$ cat config.mk
export PLATFORM = asap7
export DESIGN_NAME = sqrt_iter_ctrl_flat
export DESIGN_NICKNAME = d
export VERILOG_FILES = /design/src/rtl/sqrt_iter_ctrl_if.sv /design/src/rtl/sqrt_iter_ctrl.sv /design/src/flat_wrapper.sv
export SDC_FILE = /design/constraint.sdc
export NUM_CORES = 1
export LEC_CHECK = 0
export BUFFER_PORTS_ARGS = -buffer_cell BUFx3_ASAP7_75t_R
export CAP_MARGIN = 20
export CORE_MARGIN = 1
export CORE_UTILIZATION = 50
export CORNER = TC
export DETAILED_ROUTE_END_ITERATION = 10
export PLACE_DENSITY = 0.71
export RECOVER_POWER = 100
export REMOVE_ABC_BUFFERS = 1
export SLEW_MARGIN = 20
export SYNTH_ARGS = -nofsm -noshare
export SYNTH_HDL_FRONTEND = slang
export SYNTH_SLANG_ARGS = --single-unit
$ cat constraint.sdc
# times in ps, capacitances in fF
create_clock -name clk_i -period 900 [get_ports clk_i]
set_input_delay 45 -clock clk_i [delete_from_list [all_inputs] [get_ports clk_i]]
set_output_delay 45 -clock clk_i [all_outputs]
set_load 3 [all_outputs]
$ cat src/rtl/sqrt_iter_ctrl_if.sv
// Shared magnitude comparator port of the iterative square-root controller.
// The controller is the master; the comparator (or its arbiter) is the slave.
interface sqrt_iter_ctrl_if #(
    parameter int C = 10
);
    logic         cmp_req_o;
    logic         cmp_gnt_i;
    logic [C-1:0] cmp_a_o;
    logic [C-1:0] cmp_b_o;
    logic [1:0]   cmp_res_i;

    modport master (
        output cmp_req_o,
        output cmp_a_o,
        output cmp_b_o,
        input  cmp_gnt_i,
        input  cmp_res_i
    );

    modport slave (
        input  cmp_req_o,
        input  cmp_a_o,
        input  cmp_b_o,
        output cmp_gnt_i,
        output cmp_res_i
    );
endinterface

$ cat src/rtl/sqrt_iter_ctrl.sv
// Restoring digit-by-digit integer square root, two radicand bits per step,
// sequencing one arbitrated comparator per iteration.
module sqrt_iter_ctrl #(
    parameter int N = 16
) (
    input  logic             clk_i,
    input  logic             rst_n_i,
    input  logic             start_i,
    input  logic [N-1:0]     radicand_i,
    output logic             busy_o,
    output logic             done_o,
    output logic [N/2-1:0]   root_o,
    output logic [N/2:0]     remainder_o,
    sqrt_iter_ctrl_if.master cmp
);
    localparam int R  = N / 2;
    localparam int C  = R + 2;
    localparam int CW = (R > 1) ? $clog2(R) : 1;

    typedef enum logic [1:0] {
        IDLE,
        CMP,
        UPD,
        DONE
    } state_t;

    state_t        state;
    state_t        state_nxt;
    logic [N-1:0]  rad;
    logic [R:0]    rem;
    logic [R-1:0]  root;
    logic [CW-1:0] cnt;
    logic          ge;

    logic [C-1:0]  acc;
    logic [C-1:0]  trial;
    logic [R:0]    rem_nxt;
    logic [R-1:0]  root_nxt;
    logic          unused_rem_msb;

    // Mid-run remainder never exceeds 2*root < 2^R, so its MSB is
    // only ever set after the last iteration.
    assign acc            = {rem[R-1:0], rad[N-1:N-2]};
    assign trial          = {root, 2'b01};
    assign unused_rem_msb = rem[R];

    assign rem_nxt  = ge ? (acc[R:0] - trial[R:0]) : acc[R:0];
    assign root_nxt = {root[R-2:0], ge};

    always_comb begin
        state_nxt = state;
        unique case (state)
            IDLE: if (start_i) state_nxt = CMP;
            CMP:  if (cmp.cmp_gnt_i) state_nxt = UPD;
            UPD:  state_nxt = (cnt == '0) ? DONE : CMP;
            DONE: state_nxt = IDLE;
            default: state_nxt = IDLE;
        endcase
    end

    assign busy_o        = (state == CMP) || (state == UPD);
    assign done_o        = (state == DONE);
    assign cmp.cmp_req_o = (state == CMP);
    assign cmp.cmp_a_o   = (state == CMP) ? acc : '0;
    assign cmp.cmp_b_o   = (state == CMP) ? trial : '0;

    always_ff @(posedge clk_i or negedge rst_n_i) begin
        if (!rst_n_i) begin
            state       <= IDLE;
            rad         <= '0;
            rem         <= '0;
            root        <= '0;
            cnt         <= '0;
            ge          <= 1'b0;
            root_o      <= '0;
            remainder_o <= '0;
        end else begin
            state <= state_nxt;
            unique case (state)
                IDLE: begin
                    if (start_i) begin
                        rad  <= radicand_i;
                        rem  <= '0;
                        root <= '0;
                        cnt  <= CW'(R - 1);
                    end
                end
                CMP: begin
                    if (cmp.cmp_gnt_i) begin
                        ge <= (cmp.cmp_res_i == 2'b01) ||
                              (cmp.cmp_res_i == 2'b00);
                    end
                end
                UPD: begin
                    rem  <= rem_nxt;
                    root <= root_nxt;
                    rad  <= {rad[N-3:0], 2'b00};
                    if (cnt == '0) begin
                        root_o      <= root_nxt;
                        remainder_o <= rem_nxt;
                    end else begin
                        cnt <= cnt - 1'b1;
                    end
                end
                default: ;
            endcase
        end
    end
endmodule

$ cat src/flat_wrapper.sv
// flat-port wrapper written by rule: the top's interface ports become plain ports
module sqrt_iter_ctrl_flat 
#(
    parameter int N = 16
)
  (clk_i, rst_n_i, start_i, radicand_i, busy_o, done_o, root_o, remainder_o, cmp_cmp_req_o, cmp_cmp_a_o, cmp_cmp_b_o, cmp_cmp_gnt_i, cmp_cmp_res_i);
  sqrt_iter_ctrl_if #(.C((10))) cmp_i ();
  input  logic clk_i;
  input  logic rst_n_i;
  input  logic start_i;
  input  logic [N-1:0] radicand_i;
  output logic busy_o;
  output logic done_o;
  output logic [N/2-1:0] root_o;
  output logic [N/2:0] remainder_o;
  output wire logic [$bits(cmp_i.cmp_req_o)-1:0] cmp_cmp_req_o;
  output wire logic [$bits(cmp_i.cmp_a_o)-1:0] cmp_cmp_a_o;
  output wire logic [$bits(cmp_i.cmp_b_o)-1:0] cmp_cmp_b_o;
  input wire logic [$bits(cmp_i.cmp_gnt_i)-1:0] cmp_cmp_gnt_i;
  input wire logic [$bits(cmp_i.cmp_res_i)-1:0] cmp_cmp_res_i;
  assign cmp_cmp_req_o = cmp_i.cmp_req_o;
  assign cmp_cmp_a_o = cmp_i.cmp_a_o;
  assign cmp_cmp_b_o = cmp_i.cmp_b_o;
  assign cmp_i.cmp_gnt_i = cmp_cmp_gnt_i;
  assign cmp_i.cmp_res_i = cmp_cmp_res_i;
  sqrt_iter_ctrl #(.N(N)) u_core (.clk_i(clk_i), .rst_n_i(rst_n_i), .start_i(start_i), .radicand_i(radicand_i), .busy_o(busy_o), .done_o(done_o), .root_o(root_o), .remainder_o(remainder_o), .cmp(cmp_i));
endmodule
==> reports/qor.yml, run 1 <==
routedWlPerCell_um: 1.76
pre_cts_ws_ps: 529
min_path_cells: 4
clk_latency_ps: 59
place.gp.congestion: 0.518
whs_ps: 12.9
drt-initial-drc-count: 56
vias: 3312
ys_async_sr_fraction_pct: 100
hp-class: "input pin to flop"
grt_max_degree: 56
netlist_instances: 329
coreArea_um2: 90.8
cp_max_fo: 36
yosysTopAreaCell: "DFFASRHQNx1"
yosysUniqueCellTypes: 44
cap_violations: 0
synth_top_area_share_pct: 44.7
placedCellCount: 493
avgViaCountPerCell: 6.55
overflow: 0
synthToLayoutAreaGrowth_pct: 17.9
synth_seq_area_share_pct: 44.7
end_kind: "output pin"
fin_crit_sh_pct: 53.4
fp.dieH_um: 11.7
critical_path_class: "flop to output pin"
cts_sinks: 55
dr.pass1.iters: 3
grt_usage_pct: 8.19
cts_buffers: 5
layout_min_cycle_time_ps: 481
yosysWarnings: 1
avgSynthCellArea_um2: 0.142
drc_errors: 0
p_leak_nw: 40.3
die_area_um2: 136
ios: 62
hold_violations: 0
hpwl_um: 617
setup_viol: 0
totalNegativeSetupSlack_ps: 0
crit_arrival_ps: 436
syn-cell-area_um2: 46.7
initial_utilization_pct: 51.4
final_cells: 506
status: "completed"
diodes: 0
ir_drop_mv: 1.81
grt_first_pass_wirelength_mm: 1.46
synth_area_leaders: "DFFASRHQNx1 45%, AND3x1 6.4%, INVx1 4.4%"
port_buffers: 59
root_buffer: "BUFx2"
row_count: 35
worst_slew_pin_slew_ps: 263
antenna_left: 0
critPathLaunchType: "flop"
max_freq_mhz: 2080
r2r_cells: 6
synth_flop_cell: "DFFASRHQNx1"
final_area_um2: 55.0
power_mw: 0.308
grt_pass1_vias: 3123
drt_wl_total_um: 891
worstPathRequired_ps: 855
nNetsFinal: 458
placed_area_um2: 54.8
cts_buffer_depth: 2
ctsResizeCount: 0
utilization_pct: 60.6
ctsHtreeMaxLevel: 2
cts_tree: "built"
grt_setup_unrepaired: "no"
ys_ff_latch: 55
die_w_um: 11.7
drive_above_1_share_pct: 31.2
layout_setup_ws_ps: 419
clk_pin_slew_ps: 48
powerDensity_nw_per_um2: 5590
drv_slew: 0
slew_headroom_pct: 17.9
fillers: 538
fin_skew_ps: 6.26
## power breakdown
part / internal (mW) / leakage, nW / total, mW / switching, mW
combinational: 0.0739 / 30.5 / 0.167 / 0.0927
sequential: 0.0821 / 8.82 / 0.103 / 0.0213
clock: 0.0146 / 0.964 / 0.0376 / 0.0231
## area by class of cell
cell class / count / area [um2] / share of cell area (%)
Multi-Input combinational cell: 195 / 21.0 / 38.2
Sequential cell: 55 / 20.8 / 37.9
Timing Repair Buffer: 69 / 5.34 / 9.70
Inverter: 53 / 2.54 / 4.61
Tie cell: 56 / 2.45 / 4.45
Tap cell: 70 / 2.04 / 3.71
Clock buffer: 7 / 0.744 / 1.35
Clock inverter: 1 / 0.0729 / 0.132
## flip-flops by register name, summed over array words and instances (netlist names)
name	flops
u_core.root	8
u_core.cnt	3
u_core.rem	8
u_core.root_o	8
u_core.remainder_o	9
u_core.ge	1
u_core.rad	16
u_core.state	2
## worst max-delay path: stages (launching register included)
cell         delay [ps]
DFFASRHQNx1          63
BUFx2                81
INVx1               104
NAND2x1              74
INVx1                22
BUFx2                29
## cells by family after synthesis
| logic type | count (synthesis) | share of synthesized area [%] |
|---|---|---|
| and+or+nand+nor | 94 | 18.6 |
| AOI/OAI and AO/OA | 86 | 21.7 |
| buffers and inverters | 77 | 9.78 |
| DFF | 55 | 44.7 |
| xor gates and xnor gates | 10 | 3.44 |
| adders and majority gates | 5 | 1.59 |
| other | 2 | 0.187 |
## placed cells by master, fill, tap and decap left out, types with 6 or more instances in the layout
| master | instances |
|---|---|
| AND2x2 | 15 |
| BUFx3 | 21 |
| TIEHIx1 | 55 |
| AO21x1 | 19 |
| AO32x1 | 13 |
| INVx1 | 47 |
| OA21x2 | 15 |
| OAI22x1 | 6 |
| AOI22x1 | 13 |
| AND3x1 | 35 |
| XNOR2x2 | 8 |
| DFFASRHQNx1 | 55 |
| NOR2x1 | 8 |
| BUFx2 | 53 |
| NAND2x1 | 23 |
## Yosys cell counts, types with 2 or more instances
library cell / count
NOR2x1: 8
OA211x2: 4
BUFx2: 21
OR3x1: 2
OA21x2: 15
OAI21x1: 4
AO22x1: 3
MAJx2: 3
OAI22x1: 6
NAND2x1: 23
AO21x1: 19
INVx2: 3
AOI221x1: 2
AO221x1: 2
AOI21x1: 4
AND3x1: 34
XNOR2x2: 8
AND2x2: 14
OR2x2: 2
XOR2x2: 2
OR4x1: 3
AO32x1: 13
DFFASRHQNx1: 55
AOI22x1: 13
INVx1: 47
## metal layers
layer	up-vias	share of wire [%]	wire [um]	GRT usage, %
M4	35	8.9	79	2.90
M5	0	2.7	24	1.99
M1	1265	-	-	-
M7	-	0	0	0
M3	204	51	456	17.4
M2	1808	37	330	17.6
M6	0	0	0	0
## timing repair
action / in CTS / in global routing
hold endpoints to repair: 4 / 0
hold buffers: 5 / 0
setup buffers: 0 / 0
## path summary, 6_finish.rpt
path / from / end / slack [ps]
setup / recovery: u_core.state[0] / cmp_cmp_req_o / 419
hold / removal: cmp_cmp_res_i[1] / u_core.ge / 13
setup reg to reg: u_core.state[0] / u_core.remainder_o[8] / 483
hold reg to reg: u_core.rad[6] / u_core.rad[6] / 56
max in group asynchronous: rst_n_i / u_core.rad[12] / 821
min in group asynchronous: rst_n_i / u_core.remainder_o[5] / 27
Power figures use the tool's default switching activity.
==> run 2, diff against run 1 <==
- clock period: 900 -> 480 ps (I/O delays scaled with it)
==> reports/qor.yml, run 2 (synthesized netlist as in run 1, its figures left out) <==
largest-register: "u_core.rad"
drc_errors: 0  # unchanged
nNetsFinal: 463  # +1.1%
cts_sinks: 55  # unchanged
root_buffer: "BUFx2"
vias: 3391  # +2.4%
grt_first_pass_wirelength_mm: 1.51  # +3.6%
grt_setup_unrepaired: "no"
grt_max_degree: 56  # unchanged
grt_pass1_vias: 3196  # +2.3%
worstPathRequired_ps: 456  # -399 ps
critical_path_class: "flop to output pin"
powerDensity_nw_per_um2: 10400  # +86%
drive_above_1_share_pct: 31.5  # +0.33 points
die_w_um: 11.7  # unchanged
cts_buffer_depth: 2  # unchanged
setup_viol: 0  # unchanged
fin_skew_ps: 6.86  # +0.600 ps
crit_arrival_ps: 372  # -64 ps
end_kind: "output pin"
antenna_left: 0  # unchanged
max_freq_mhz: 2530
grt_usage_pct: 8.43  # +0.24 points
status: "completed"
port_buffers: 59  # unchanged
die_area_um2: 136  # unchanged
largest_reg_flops: 16  # unchanged
whs_ps: 9.00  # -3.87 ps
ctsHtreeMaxLevel: 2  # unchanged
hpwl_um: 632  # +2.5%
final_common_cell: "BUFx2"
initial_utilization_pct: 51.4  # unchanged
cts_tree: "built"
m4WireLength_um: 85  # +7.6%
hp-class: "input pin to flop"
drv_slew: 0  # unchanged
max_stage_delay_ps: 104  # about the same
clk_pin_slew_ps: 48  # about the same
place.gp.congestion: 0.523  # +0.91%
critPathLaunchType: "flop"
cts_buffers: 5  # unchanged
routedWlPerCell_um: 1.80  # +2.0%
worst_slew_pin_slew_ps: 263  # +0.630 ps
row_count: 35  # unchanged
layout_common_cells: "60 x BUFx2, 55 x DFFASRHQNx1, 55 x TIEHIx1"
largestRegisters: "u_core.rad (16), u_core.remainder_o (9)"
ctsResizeCount: 0  # unchanged
p_leak_nw: 40.4  # +0.24%
coreArea_um2: 90.8  # unchanged
synthToLayoutAreaGrowth_pct: 18.4
wl_m2_um: 327  # -0.91%
ir_drop_mv: 2.88  # +59%
fp.dieH_um: 11.7  # unchanged
overflow: 0  # unchanged
wl_m3_um: 482  # +5.7%
ios: 62  # unchanged
cap_violations: 0  # unchanged
dr.pass1.iters: 4  # +1
power_mw: 0.575  # +87%
diodes: 0  # unchanged
slowest_stage: "DFFASRHQNx1"
fin_crit_sh_pct: 82.5
clk_latency_ps: 59  # about the same
drt-initial-drc-count: 110  # +96%
path_cells: "BUFx2 > NAND2x1 > NAND2x1 > BUFx2"
hold_violations: 0  # unchanged
avgViaCountPerCell: 6.64  # +1.4%
slew_headroom_pct: 17.7  # -0.20 points
utilization_pct: 60.9  # +0.27 points
cp_max_fo: 26  # -28%
drt_wl_total_um: 918  # +3.0%
layout_min_cycle_time_ps: 396
[run 2: cell types whose count changed in the layout (fill, tap and decap cells not counted), sizes merged]
cell	delta
INV	-1
BUF	+6
[run 2: layer usage]
| layer | track usage, % | up-vias | part of all wire (%) |
|---|---|---|---|
| M7 | 0 | - | 0 |
| M6 | 0 | 0 | 0 |
| M5 | 1.96 | 0 | 2.4 |
| M4 | 2.75 | 32 | 9.3 |
| M3 | 18.3 | 208 | 53 |
| M2 | 17.9 | 1876 | 36 |
| M1 | - | 1275 | - |
[run 2: area by class of cell]
class | instances | area [um2]
Inverter | 53 | 2.54
Clock buffer | 8 | 0.787
Tie cell | 56 | 2.45
Multi-Input combinational cell | 195 | 20.9
Timing Repair Buffer | 74 | 5.69
Fill cell | 521 | 35.6
Sequential cell | 55 | 20.8
Tap cell | 70 | 2.04
[run 2: report_power, final]
part	internal [mW]	switching (mW)	total, mW
registers	0.154	0.0438	0.198
clock network	0.0267	0.0406	0.0673
logic	0.139	0.171	0.310
[run 2: critical path: cells and delay by family (launching register included)]
| kind | cells | cell delay (ps) |
|---|---|---|
| flip-flops | 1 | 104 |
| AND/OR/NAND/NOR | 2 | 99 |
| buffers and inverters | 2 | 107 |
[run 2: through the flow]
step / setup TNS (ps) / cell area (um2) / setup slack [ps] / std cells
2_1_floorplan: -98.6 / 47.0 / -13.4 / 359
3_3_place_gp: 0 / 54.6 / 128 / 492
3_5_place_dp: 0 / 54.6 / 122 / 492
4_1_cts: 0 / 56.1 / 89.2 / 511
5_1_grt: 0 / 55.3 / 68.0 / 511
6_report: 0 / 55.3 / 84.2 / 511
[run 2: path summary, 6_finish.rpt]
path	start	to	slack [ps]	depth (start not counted)
min in group asynchronous	rst_n_i	u_core.remainder_o[8]	22	2
min	cmp_cmp_res_i[1]	u_core.ge	9	5
max in group asynchronous	rst_n_i	u_core.rad[1]	398	2
min reg2reg	u_core.rad[3]	u_core.rad[3]	56	1
max reg2reg	u_core.cnt[0]	u_core.remainder_o[8]	110	6
max	u_core.state[0]	busy_o	84	4
[run 2: repair_timing]
item	in CTS	in global routing
hold buffers	11	0
setup buffers	0	0
endpoints found under the hold margin	61	0
==> run 3, diff against run 2 <==
- PLACE_DENSITY: 0.71 -> 0.73
- clock period: 480 -> 360 ps (I/O delays scaled with it)
==> reports/qor.yml, run 3 (synthesized netlist as in run 1, its figures left out) <==
setup_viol: 0  # unchanged
critPathLaunchType: "flop"
ctsResizeCount: 0  # unchanged
worst_slew_pin_slew_ps: 180  # -82.7 ps
ir_drop_mv: 4.19  # +45%
final_area_um2: 56.3  # +1.9%
nNetsFinal: 474  # +2.4%
drc_errors: 0  # unchanged
hpwl_um: 644  # +1.9%
hold_violations: 0  # unchanged
hp-class: "input pin to flop"
diodes: 0  # unchanged
synthToLayoutAreaGrowth_pct: 20.7
pre_cts_ws_ps: 27.8  # -94.6 ps
die_area_um2: 136  # unchanged
fp.dieH_um: 11.7  # unchanged
dr.pass1.iters: 6  # +2
totalNegativeSetupSlack_ps: 0  # unchanged
drt-initial-drc-count: 110  # unchanged
layout_setup_ws_ps: 13.6  # -70.6 ps
largest-register: "u_core.rad"
grt_first_pass_wirelength_mm: 1.53  # +1.2%
grt_pass1_vias: 3241  # +1.4%
grt_max_degree: 40  # -29%
layout_min_cycle_time_ps: 346
end_kind: "flop"
initial_utilization_pct: 51.4  # unchanged
cp_top_family: "simple AND/OR/NAND/NOR gates"
grt_setup_unrepaired: "no"
ctsHtreeMaxLevel: 2  # unchanged
vias: 3359  # -0.94%
antenna_left: 0  # unchanged
p_leak_nw: 42.0  # +3.9%
status: "completed"
slowest_stage: "DFFASRHQNx1"
largest_reg_flops: 16  # unchanged
cap_violations: 0  # unchanged
drv_slew: 0  # unchanged
critical_path_class: "flop to flop"
root_buffer: "BUFx2"
clk_pin_slew_ps: 48  # about the same
place.gp.congestion: 0.534  # +2.2%
avgViaCountPerCell: 6.43  # -3.0%
cp.buffers_inverters: 1  # -1
overflow: 0  # unchanged
cts_tree: "built"
drt_wl_total_um: 927  # +0.98%
cp_common_cell: "AND3x1"
placed_area_um2: 55.2  # +1.2%
path_cells: "AND3x1 > AND3x1 > BUFx2 > AND2x2 > AO21x1"
drive_above_1_share_pct: 33.2  # +1.7 points
post-cts-setup-buffers: 0  # unchanged
cts_buffer_depth: 2  # unchanged
fin_crit_sh_pct: 96.2
max_stage_delay_ps: 88  # -16 ps
ios: 62  # unchanged
grt_usage_pct: 8.55  # +0.12 points
worstPathRequired_ps: 404  # -52 ps
largestRegisters: "u_core.rad (16), u_core.remainder_o (9)"
cts_buffers: 5  # unchanged
coreArea_um2: 90.8  # unchanged
crit_arrival_ps: 391  # +19 ps
slew_headroom_pct: 43.6  # +26 points
row_count: 35  # unchanged
fillers: 541  # +3.8%
routedWlPerCell_um: 1.78  # -1.1%
clk_latency_ps: 59  # about the same
die_w_um: 11.7  # unchanged
fin_skew_ps: 5.75  # -1.11 ps
power_mw: 0.783  # +36%
cts_sinks: 55  # unchanged
powerDensity_nw_per_um2: 13900  # +34%
cp_max_fo: 17  # -35%
port_buffers: 59  # unchanged
final_common_cell: "BUFx2"
max_freq_mhz: 2890
layout_common_cells: "60 x BUFx2, 55 x DFFASRHQNx1, 55 x TIEHIx1"
==> run 3: metal layers <==
metal,share of wire (%),GRT usage (%),wire [um],vias up
M1,-,-,-,1297
M2,36,18.5,338,1864
M3,52,18.4,478,168
M4,9.5,2.87,88,30
M5,2.4,1.78,22,0
M6,0,0,0,0
M7,0,0,0,-
==> run 3: where the power goes <==
group	internal (mW)	leakage (nW)	total (mW)	switching, mW
Clock	0.0356	0.887	0.0911	0.0555
Sequential	0.205	8.82	0.255	0.0499
Combinational	0.197	32.3	0.436	0.239
==> run 3: path summary, 6_finish.rpt <==
check | endpoint | cells after the start | slack, ps | startpoint
worst max-delay path | u_core.remainder_o[1] | 5 | 14 | u_core.cnt[0]
worst min-delay path | u_core.rad[14] | 4 | 2 | radicand_i[14]
worst max register to register | u_core.remainder_o[1] | 5 | 14 | u_core.cnt[0]
worst min register to register | u_core.rad[6] | 1 | 56 | u_core.rad[6]
max in group asynchronous | u_core.state[0] | 5 | 223 | rst_n_i
min in group asynchronous | u_core.root[4] | 4 | 32 | rst_n_i
==> run 3: through the flow <==
stage	util, %	hold WS, ps	cells
6_report	62.0	2.47	522
3_3_place_gp	60.8	30.6	499
4_1_cts	62.7	0.0845	520
3_5_place_dp	60.8	30.8	499
2_1_floorplan	-	-3.16	359
5_1_grt	62.0	0.565	522
==> run 3: area by class of cell <==
class | count | area [um2] | area share, %
repair buffers | 85 | 6.65 | 11.8
tie cells | 56 | 2.45 | 4.35
multi-input cells | 195 | 21.0 | 37.3
well taps | 70 | 2.04 | 3.62
clock buffers | 8 | 0.787 | 1.40
inverters | 53 | 2.52 | 4.48
flip-flops and latches | 55 | 20.8 | 37.0
==> run 3: what timing repair did <==
action	in CTS	in global routing
hold buffers	13	2
setup endpoints to repair	0	0
endpoints found under the hold margin	61	3
==> run 3: tightest hold or removal path, delay by kind of cell <==
family	cells	cell delay, ps
AOI/OAI and AO/OA	2	39
and+or+nand+nor	1	14
buffers and inverters	1	14
